## src/rtl/axi_demux_id_tracker.sv

```systemverilog
// Per-ID outstanding-transaction tracker for one direction of an AXI demux slave port.
// Records the master port each in-flight ID targets and how many are outstanding, and
// holds off a new request whose ID is already in flight to another port or is at its limit.
module axi_demux_id_tracker #(
  parameter int unsigned IdUsedWidth = 3,
  parameter int unsigned NoMstPorts  = 4,
  parameter int unsigned MaxTrans    = 8,
  parameter bit          UniqueIds   = 1'b0,
  localparam int unsigned SelWidth   = (NoMstPorts > 1) ? $clog2(NoMstPorts) : 1,
  localparam int unsigned CntWidth   = $clog2(MaxTrans + 1),
  localparam int unsigned NumIds     = 2 ** IdUsedWidth
) (
  input  logic                   clk_i,
  input  logic                   rst_ni,
  input  logic                   push_valid_i,
  input  logic [IdUsedWidth-1:0] push_id_i,
  input  logic [SelWidth-1:0]    push_sel_i,
  output logic                   push_ready_o,
  input  logic                   pop_valid_i,
  input  logic [IdUsedWidth-1:0] pop_id_i,
  output logic                   idle_o,
  output logic [NumIds-1:0]      id_busy_o,
  output logic                   err_underflow_o
);

  localparam logic [CntWidth-1:0] MaxCnt = CntWidth'(MaxTrans);

  logic [CntWidth-1:0] cnt_q [NumIds];
  logic [CntWidth-1:0] cnt_d [NumIds];
  logic [SelWidth-1:0] sel_q [NumIds];
  logic [SelWidth-1:0] sel_d [NumIds];
  logic                err_q, err_d;

  logic [CntWidth-1:0] push_cnt;
  logic                push_fire;

  // Admission check for the presented request; ignores push_valid_i on purpose.
  always_comb begin
    push_cnt = cnt_q[push_id_i];
    if (UniqueIds) begin
      push_ready_o = (push_cnt < MaxCnt);
    end else begin
      push_ready_o = (push_cnt == '0) ||
                     ((sel_q[push_id_i] == push_sel_i) && (push_cnt < MaxCnt));
    end
    push_fire = push_valid_i && push_ready_o;
  end

  // Per-ID counter and port bookkeeping; pops on an empty counter saturate and flag an error.
  always_comb begin
    err_d = err_q;
    if (pop_valid_i && (cnt_q[pop_id_i] == '0)) begin
      err_d = 1'b1;
    end
    for (int unsigned i = 0; i < NumIds; i++) begin
      logic inc;
      logic dec;
      cnt_d[i] = cnt_q[i];
      sel_d[i] = sel_q[i];
      inc = push_fire && (push_id_i == IdUsedWidth'(i));
      dec = pop_valid_i && (pop_id_i == IdUsedWidth'(i)) && (cnt_q[i] != '0);
      if (inc && !dec) begin
        cnt_d[i] = cnt_q[i] + 1'b1;
      end else if (dec && !inc) begin
        cnt_d[i] = cnt_q[i] - 1'b1;
      end
      if (inc) begin
        sel_d[i] = push_sel_i;
      end
    end
  end

  // State registers, cleared asynchronously.
  always_ff @(posedge clk_i or negedge rst_ni) begin
    if (!rst_ni) begin
      for (int unsigned i = 0; i < NumIds; i++) begin
        cnt_q[i] <= '0;
        sel_q[i] <= '0;
      end
      err_q <= 1'b0;
    end else begin
      for (int unsigned i = 0; i < NumIds; i++) begin
        cnt_q[i] <= cnt_d[i];
        sel_q[i] <= sel_d[i];
      end
      err_q <= err_d;
    end
  end

  // Status outputs derived from registered counters only.
  always_comb begin
    for (int unsigned i = 0; i < NumIds; i++) begin
      id_busy_o[i] = (cnt_q[i] != '0);
    end
    idle_o          = ~|id_busy_o;
    err_underflow_o = err_q;
  end

endmodule

```

## config.mk

```make
export PLATFORM = asap7
export DESIGN_NAME = axi_demux_id_tracker
export DESIGN_NICKNAME = d
export VERILOG_FILES = /design/src/rtl/axi_demux_id_tracker.sv
export SDC_FILE = /design/constraint.sdc
export NUM_CORES = 1
export LEC_CHECK = 0
export BUFFER_PORTS_ARGS = -buffer_cell BUFx4_ASAP7_75t_R
export CAP_MARGIN = 20
export CORE_ASPECT_RATIO = 1.5
export CORE_MARGIN = 1
export CORE_UTILIZATION = 50
export CORNER = WC
export CTS_CLUSTER_SIZE = 24
export DETAILED_ROUTE_END_ITERATION = 8
export HOLD_SLACK_MARGIN = 3.0
export PLACE_DENSITY = 0.67
export SYNTH_ARGS = -nofsm -noshare
export SYNTH_HDL_FRONTEND = slang
export SYNTH_SLANG_ARGS = --single-unit
export TNS_END_PERCENT = 30
```

## constraint.sdc

```tcl
# times in ps, capacitances in fF
create_clock -name clk_i -period 970 [get_ports clk_i]
set_clock_uncertainty 10 [all_clocks]
set_input_delay 291 -clock clk_i [delete_from_list [all_inputs] [get_ports clk_i]]
set_output_delay 291 -clock clk_i [all_outputs]
set_load 0.5 [all_outputs]
```

==> out/metrics.cfg, run 1 <==
[placement]
dpl_cell_area_um2 = 58.0
gp_congestion = 0.594
port_buffers = 22
dp_hpwl_um = 803

[floorplan]
pin_count = 23
die_height_um = 14.4
die_w_um = 10.3
dieArea_um2 = 149
initial_core_util_pct = 51.4
core_area_um2 = 100
rows = 45

[clocking]
cts_buffer_depth = 2
cts_tree = built
post-cts-setup-buffer-count = 0
clk_latency_ps = 86
htree_levels = 2
hold_buffers = 0
root_buffer = BUFx4
path_clk_slew_ps = 42
cts_resized = 0
cts_sinks = 49
numCtsBuffers = 5

[yosys]
synth_compound_area_share_pct = 23.8
synth_comb_area_leader = compound AO/OA/AOI/OAI gates
ys_async_sr_fraction_pct = 100
synth_area_per_cell_um2 = 0.134
synthAdderAreaFrac_pct = 3.16
synthTopCellsByCount = INVx1 (53), DFFASRHQNx1 (49), AO21x1 (35), AND3x1 (28), NOR2x1 (25)
synth-seq-area-share_pct = 36.0
synthTopCellsByArea = DFFASRHQNx1 (36%), AO21x1 (5.9%), AND3x1 (4.7%)
ys_ff_latch = 49
synth_xor_area_share_pct = 5.59
yosys.area.top_type = DFFASRHQNx1
yosysWarnings = 1
synthSimpleGateAreaFrac_pct = 23.7
synth_area_um2 = 51.6
synthDistinctLibCells = 38
synthCells = 384
yosysMostFrequentCell = INVx1
yosys.area.top_type_share_pct = 36.0
synth_ff_type = DFFASRHQNx1

[finish]
n_fill_cell = 568
synthToLayoutAreaGrowth_pct = 13.9
nets = 476
diodes = 0
postLayoutCellArea_um2 = 58.8
layout-drive-gt1-share_pct = 24.1

[sta]
max_slew_margin_pct = 45.0
rsz0062_at_grt = no
whs_ps = 82.7
maxSlewViolCount = 0
tns_ps = 0
period_share_pct = 97.7
fmax_mhz = 1060
tightest_slew_ps = 176
fin_crit_ps = 948
finalSetupViolations = 0
hold_viol = 0

[global_routing]
grt_first_pass_wirelength_mm = 1.64
grt.overflow.total = 0
grt_max_degree = 50
grt-busiest-layer = M3
grt_use_m4_pct = 1.60
track_usage_pct = 8.49
use_m3_pct = 19.5
m2_usage_pct = 17.3
grt_pass1_vias = 3398

[routing]
drt-total-wl_mm = 1.01
vias_per_cell = 6.69
wl_per_cell_um = 1.85
drc = 0
drtIter0Drc = 80
vias = 3660
dr.pass1.iters = 4
ant_nets = 0

[setup_path]
cp_max_fo = 22
startpoint_type = input port
crit_arrival_ps = 647
crit_path_end_kind = output pin
crit_start = push_id_i[0]
cp.required_ps = 669
worstSetupPathType = input port to output pin
rr_startpoint = cnt_q[8]

[pwr]
p_per_area_mw_per_mm2 = 3690
ir_drop_mv = 0.884
leakagePower_nw = 573

[outcome]
status = completed

[job]
cap_violations = 0

[worst_hold_path]
hp-class = flop to flop
min-delay-start = cnt_q[19]

-- registers in the layout (all words and copies together), names as in the netlist --
register         cells
err_underflow_o      1
sel_q               16
cnt_q               32
-- area by class of cell --
type | count | area (µm²) | area share, %
clock buffers | 6 | 0.714 | 1.21
clock inverters | 2 | 0.146 | 0.248
inverters | 55 | 2.45 | 4.16
multi-input cells | 262 | 29.1 | 49.4
flip-flops and latches | 49 | 18.6 | 31.6
well taps | 90 | 2.62 | 4.46
tie cells | 49 | 2.14 | 3.64
repair buffers | 34 | 3.12 | 5.30
-- report_power, final --
part | switching, W | internal, W | total [W]
Combinational | 0.0000404 | 0.0000441 | 0.0000849
Clock | 0.0000155 | 0.0000114 | 0.0000270
Sequential | 0.0000245 | 0.0000807 | 0.000105
Total | 0.0000805 | 0.000136 | 0.000217
-- cells in the final DEF, fill, tap and decap left out, types with 2 or more instances in the layout --
master       instances
AND2x2              23
DFFASRHQNx1         49
NOR2x1              25
FAx1                 8
AO22x1               4
AND2x4               2
OR2x2                2
OA211x2              9
AOI221x1             7
TIEHIx1             49
AND3x1              28
AO21x1              35
BUFx4               27
NAND2x2              2
AO211x2              2
XNOR2x1             11
AO32x1               2
BUFx2               12
OA21x2              11
AND4x1               7
OAI21x1             12
OR3x1               13
AO22x2               2
INVx3                3
NAND2x1             21
AOI21x1             14
OA222x2              3
AND5x1               5
OA22x2               2
OR4x1                2
XNOR2x2              6
INVx1               53
-- kinds of logic (layout without fill, tap and decap cells) --
kind of cell,after synthesis,after routing
other,1,49
XOR/XNOR,17,17
buffers and inverters,72,97
AO/OA/AOI/OAI,105,105
AND/OR/NAND/NOR,132,132
flip-flops,49,49
adder cells (fa/ha/maj),8,8
-- per-layer routing --
| metal | share of wire, % | routed length (µm) |
|---|---|---|
| M6 | 0 | 0 |
| M2 | 34 | 349 |
| M5 | 2.7 | 27 |
| M3 | 56 | 569 |
| M4 | 6.5 | 66 |
| M7 | 0 | 0 |
-- path summary, 6_finish.rpt --
kind	endpoint	slack, ps	depth (start not counted)
worst max-delay path	push_ready_o	22	8
worst min-delay path	cnt_q[19]	83	1
worst max register to register	cnt_q[6]	300	11
worst min register to register	cnt_q[19]	83	1
max in group asynchronous	sel_q[12]	675	1
min in group asynchronous	cnt_q[8]	220	1
-- stage by stage --
step           total power [W]  setup slack [ps]  std cells  utilization (%)
2_1_floorplan         0.000177              92.3        432                -
3_3_place_gp          0.000190              32.8        539             57.8
3_5_place_dp          0.000192              25.0        539             57.8
4_1_cts               0.000218              25.9        547             58.6
5_1_grt               0.000225              12.0        547             58.6
6_report              0.000217              22.3        547             58.6
-- worst max-delay path, cell delays in order --
cell and delay, ps:
BUFx4 57, INVx2 45, NAND2x2 28, OA222x2 47
OA211x2 55, AOI21x1 44, AOI21x1 28, BUFx4 44
(Power assumes the default switching activity.)
==> inputs of run 2 (changes only) <==
- CORE_ASPECT_RATIO: 1.5 -> unset
- CTS_BUF_LIST: unset -> BUFx16f_ASAP7_75t_R
==> out/metrics.cfg, run 2 (synthesized netlist as in run 1, its figures left out) <==
[floorplan]
pin_count = 23
die_height_um = 12.2
dieArea_um2 = 148
die_w_um = 12.2
rows = 37
core_area_um2 = 101
initial_core_util_pct = 51.2

[finish]
synthToLayoutAreaGrowth_pct = 14.8
final_util_pct = 58.8
layout-drive-gt1-share_pct = 23.9
multi_input_area_um2 = 29.1
top_register = cnt_q
postLayoutCellArea_um2 = 59.3
final-seq-area_um2 = 18.6
final_common_cell = INVx1
largest_reg_flops = 32
nets = 476
diodes = 0
fin_cells = 531
layout_common_cells = INVx1 (54), DFFASRHQNx1 (49), TIEHIx1 (49)
n_fill_cell = 553

[setup_path]
startpoint_type = input port
cp_max_fo = 22
crit_start = push_id_i[0]
ff2ff_setup_slack_ps = 302
cp_top_family = compound AO/OA/AOI/OAI gates
rr_worst_depth = 12
cp.depth = 8
crit_path_end_kind = output pin
crit_top_cell = BUFx4
cp_cell_sequence = BUFx4, INVx2, AO21x1, AO22x1, OR3x1, AO22x2, AOI21x1, BUFx4
rr_startpoint = cnt_q[8]
endpoint = push_ready_o
max_stage_delay_ps = 55
crit_arrival_ps = 638
worstSetupPathType = input port to output pin
crit_buf_inv = 3
r2r-end = cnt_q[6]
crit_slowest_cell = BUFx4
cp.required_ps = 669

[routing]
vias_per_cell = 6.83
dr_wl_m3_um = 471
wl_per_cell_um = 1.84
ant_nets = 0
vias = 3628
dr.pass1.iters = 4
m2Wirelength_um = 418
drc = 0
wl_m4_um = 70
drt-total-wl_um = 975
drtIter0Drc = 102

[pwr]
p_int_w = 0.000154
clockPowerShare_pct = 19.6
power_frac_seq_pct = 44.8
pwr-share-comb_pct = 35.6
switching_share_pct = 34.8
p_per_area_mw_per_mm2 = 4000
p_sw_w = 0.0000825
ir_drop_mv = 1.54
leakagePower_nw = 596

[clocking]
hold_buffers = 0
cts_tree = built
cts_resized = 0
numCtsBuffers = 5
post-cts-setup-buffer-count = 0
htree_levels = 2
path_clk_slew_ps = 16
cts_sinks = 49
root_buffer = BUFx16f
clk_latency_ps = 57
cts_buffer_depth = 2

[sta]
rsz0062_at_grt = no
maxSlewViolCount = 0
finalSetupViolations = 0
period_share_pct = 96.8
max_slew_margin_pct = 43.0
fin_crit_ps = 939
hold_viol = 0
tightest_slew_ps = 183
tns_ps = 0
fmax_mhz = 1070

[worst_hold_path]
hp-class = flop to flop
hold_path_depth = 1

[placement]
gp_congestion = 0.607
dp_hpwl_um = 755
dp.cells = 523
dpl_cell_area_um2 = 57.5
port_buffers = 22

[global_routing]
grt_first_pass_wirelength_mm = 1.63
grt.overflow.total = 0
track_usage_pct = 8.41
grt_pass1_vias = 3314
grt_max_degree = 50

[job]
cap_violations = 0

[outcome]
status = completed

==> run 2: cell count changes in the layout (fill, tap and decap cells not counted) <==
cell | previous run | this run
BUFx16f | 0 | 5
INVx3 | 3 | 2
BUFx10 | 1 | 0
BUFx4 | 27 | 22
INVx1 | 53 | 54
INVx2 | 1 | 2
==> run 2: cell type report <==
class	instances	share of cell area (%)
Clock buffer	5	2.70
Clock inverter	3	0.295
Inverter	55	4.13
Multi-Input combinational cell	262	49.0
Sequential cell	49	31.3
Tap cell	74	3.64
Tie cell	49	3.61
Timing Repair Buffer	34	5.26
==> run 2: worst min path at each step <==
stage / startpoint / to / slack [ps]
6_report: cnt_q[14] / cnt_q[14] / 83
5_1_grt: cnt_q[14] / cnt_q[14] / 88
4_1_cts: cnt_q[14] / cnt_q[14] / 83
3_5_place_dp: cnt_q[14] / cnt_q[14] / 82
3_3_place_gp: cnt_q[14] / cnt_q[14] / 82
2_1_floorplan: cnt_q[19] / cnt_q[19] / 75
==> run 2: metrics by stage <==
stage / hold WS (ps) / total power (W) / worst slack (ps)
floorplan: 75.1 / 0.000177 / 92.3
global placement: 81.5 / 0.000190 / 36.2
detailed placement: 82.5 / 0.000191 / 32.5
CTS: 82.9 / 0.000238 / 32.5
global route: 87.7 / 0.000246 / 17.5
finish: 83.1 / 0.000237 / 31.4
==> run 2: power groups by stage <==
stage / logic [W] / clock network [W] / registers (W)
final: 0.0000844 / 0.0000465 / 0.000106
after global routing: 0.0000894 / 0.0000485 / 0.000108
after CTS: 0.0000844 / 0.0000470 / 0.000106
after detailed placement: 0.0000840 / 0 / 0.000107
after global placement: 0.0000828 / 0 / 0.000107
after floorplan: 0.0000751 / 0 / 0.000102
==> run 2: layer usage <==
| layer | share of wire (%) | up-vias | track usage, % |
|---|---|---|---|
| M2 | 43 | 2077 | 21.4 |
| M1 | - | 1368 | - |
| M4 | 7.2 | 12 | 2.02 |
| M3 | 48 | 171 | 16.3 |
| M7 | 0 | - | 0 |
| M6 | 0 | 0 | 0 |
| M5 | 1.3 | 0 | 1.58 |
==> inputs of run 3 (changes only) <==
- PLACE_DENSITY: 0.67 -> 0.7
- SKIP_CTS_REPAIR_TIMING: unset -> 1
==> out/metrics.cfg, run 3 (synthesized netlist as in run 1, its figures left out) <==
[clocking]
cts_tree = built
cts_sinks = 49
htree_levels = 2
clk_latency_ps = 57
path_clk_slew_ps = 16
numCtsBuffers = 5
root_buffer = BUFx16f
cts_buffer_depth = 2

[sta]
maxSlewViolCount = 0
fmax_mhz = 1070
period_share_pct = 96.3
tns_ps = 0
fin_crit_ps = 934
tightest_slew_ps = 187
max_slew_margin_pct = 41.7
timing.final.ws_setup_ps = 35.9
hold_viol = 0
finalSetupViolations = 0
rsz0062_at_grt = no

[job]
cap_violations = 0

[setup_path]
crit_top_cell = BUFx4
crit_buf_inv = 3
max_stage_delay_ps = 55
worstSetupPathType = input port to output pin
cp_max_fo = 22
crit_slowest_cell = BUFx4
startpoint_type = input port
cp_top_family = compound AO/OA/AOI/OAI gates
crit_arrival_ps = 633
cp_cell_sequence = BUFx4, INVx2, AO21x1, AO22x1, OR3x1, AO22x2, AOI21x1, BUFx4
crit_path_end_kind = output pin
cp.required_ps = 669

[floorplan]
dieArea_um2 = 148
die_w_um = 12.2
rows = 37
initial_core_util_pct = 51.2
pin_count = 23
die_height_um = 12.2
core_area_um2 = 101

[routing]
drtIter0Drc = 113
dr.pass1.iters = 4
drt-total-wl_um = 941
drc = 0
dr_wl_m3_um = 456
m2Wirelength_um = 391
vias = 3578
ant_nets = 0
vias_per_cell = 6.76
wl_m4_um = 80
wl_per_cell_um = 1.78

[outcome]
status = completed

[finish]
final_common_cell = INVx1
layout-drive-gt1-share_pct = 23.5
synthToLayoutAreaGrowth_pct = 14.5
diodes = 0
top_register = cnt_q
layout_common_cells = INVx1 (54), DFFASRHQNx1 (49), TIEHIx1 (49)
largest_reg_flops = 32
nets = 475

[placement]
place_ws_ps = 33.3
dp_hpwl_um = 743
gp_congestion = 0.606
port_buffers = 22

[global_routing]
grt-busiest-layer = M2
grt_use_m4_pct = 2.36
grt_pass1_vias = 3285
grt_max_degree = 50
m2_usage_pct = 20.2
grt_first_pass_wirelength_mm = 1.58
use_m3_pct = 15.6
grt.overflow.total = 0
track_usage_pct = 8.10

[worst_hold_path]
hp-class = flop to flop

[pwr]
p_per_area_mw_per_mm2 = 3980
leakagePower_nw = 594
ir_drop_mv = 1.87

[run 3: worst paths after layout]
path | from | end | slack [ps] | cells after the start
worst max-delay path | push_id_i[0] | push_ready_o | 36 | 8
worst min-delay path | cnt_q[14] | cnt_q[14] | 83 | 1
worst max register to register | cnt_q[10] | cnt_q[6] | 306 | 12
worst min register to register | cnt_q[14] | cnt_q[14] | 83 | 1
max in group asynchronous | rst_ni | cnt_q[8] | 637 | 1
min in group asynchronous | rst_ni | cnt_q[17] | 260 | 1
[run 3: area by class of cell]
cell class | instances | area [µm²]
Multi-Input combinational cell | 262 | 29.1
Timing Repair Buffer | 33 | 3.05
Tap cell | 74 | 2.16
Clock inverter | 2 | 0.102
Clock buffer | 5 | 1.60
Tie cell | 49 | 2.14
Inverter | 55 | 2.45
Sequential cell | 49 | 18.6
Fill cell | 548 | 41.7
[run 3: routing by layer]
layer | vias up | share of wire, %
M5 | 0 | 1.4
M4 | 13 | 8.5
M6 | 0 | 0
M1 | 1371 | -
M3 | 178 | 48
M7 | - | 0
M2 | 2016 | 42
[run 3: stage by stage]
stage	cells	hold slack, ps	instance area, µm²	utilization (%)	power (W)
3_5_place_dp	522	82.5	57.4	56.9	0.000191
2_1_floorplan	432	75.1	53.7	-	0.000177
5_1_grt	529	87.5	59.2	58.6	0.000245
6_report	529	82.6	59.2	58.6	0.000235
3_3_place_gp	522	80.9	57.4	56.9	0.000190
4_1_cts	529	82.7	59.2	58.6	0.000236
[run 3: worst reg2reg max path, stage by stage, from the launching register on]
cell         delay, ps
DFFASRHQNx1        112
AND3x1              46
OA222x2             49
OA211x2             55
AOI21x1             28
BUFx2               43
AO211x2             54
OR3x1               59
FAx1                49
INVx1               22
AND3x1              37
AO22x2              34
XNOR2x1             32
[run 3: power by group]
part	switching, W	internal (W)	leakage, nW	total (W)
Clock	0.0000168	0.0000281	36.4	0.0000450
Combinational	0.0000397	0.0000441	427	0.0000842
Sequential	0.0000245	0.0000815	130	0.000106
Total	0.0000810	0.000154	594	0.000235
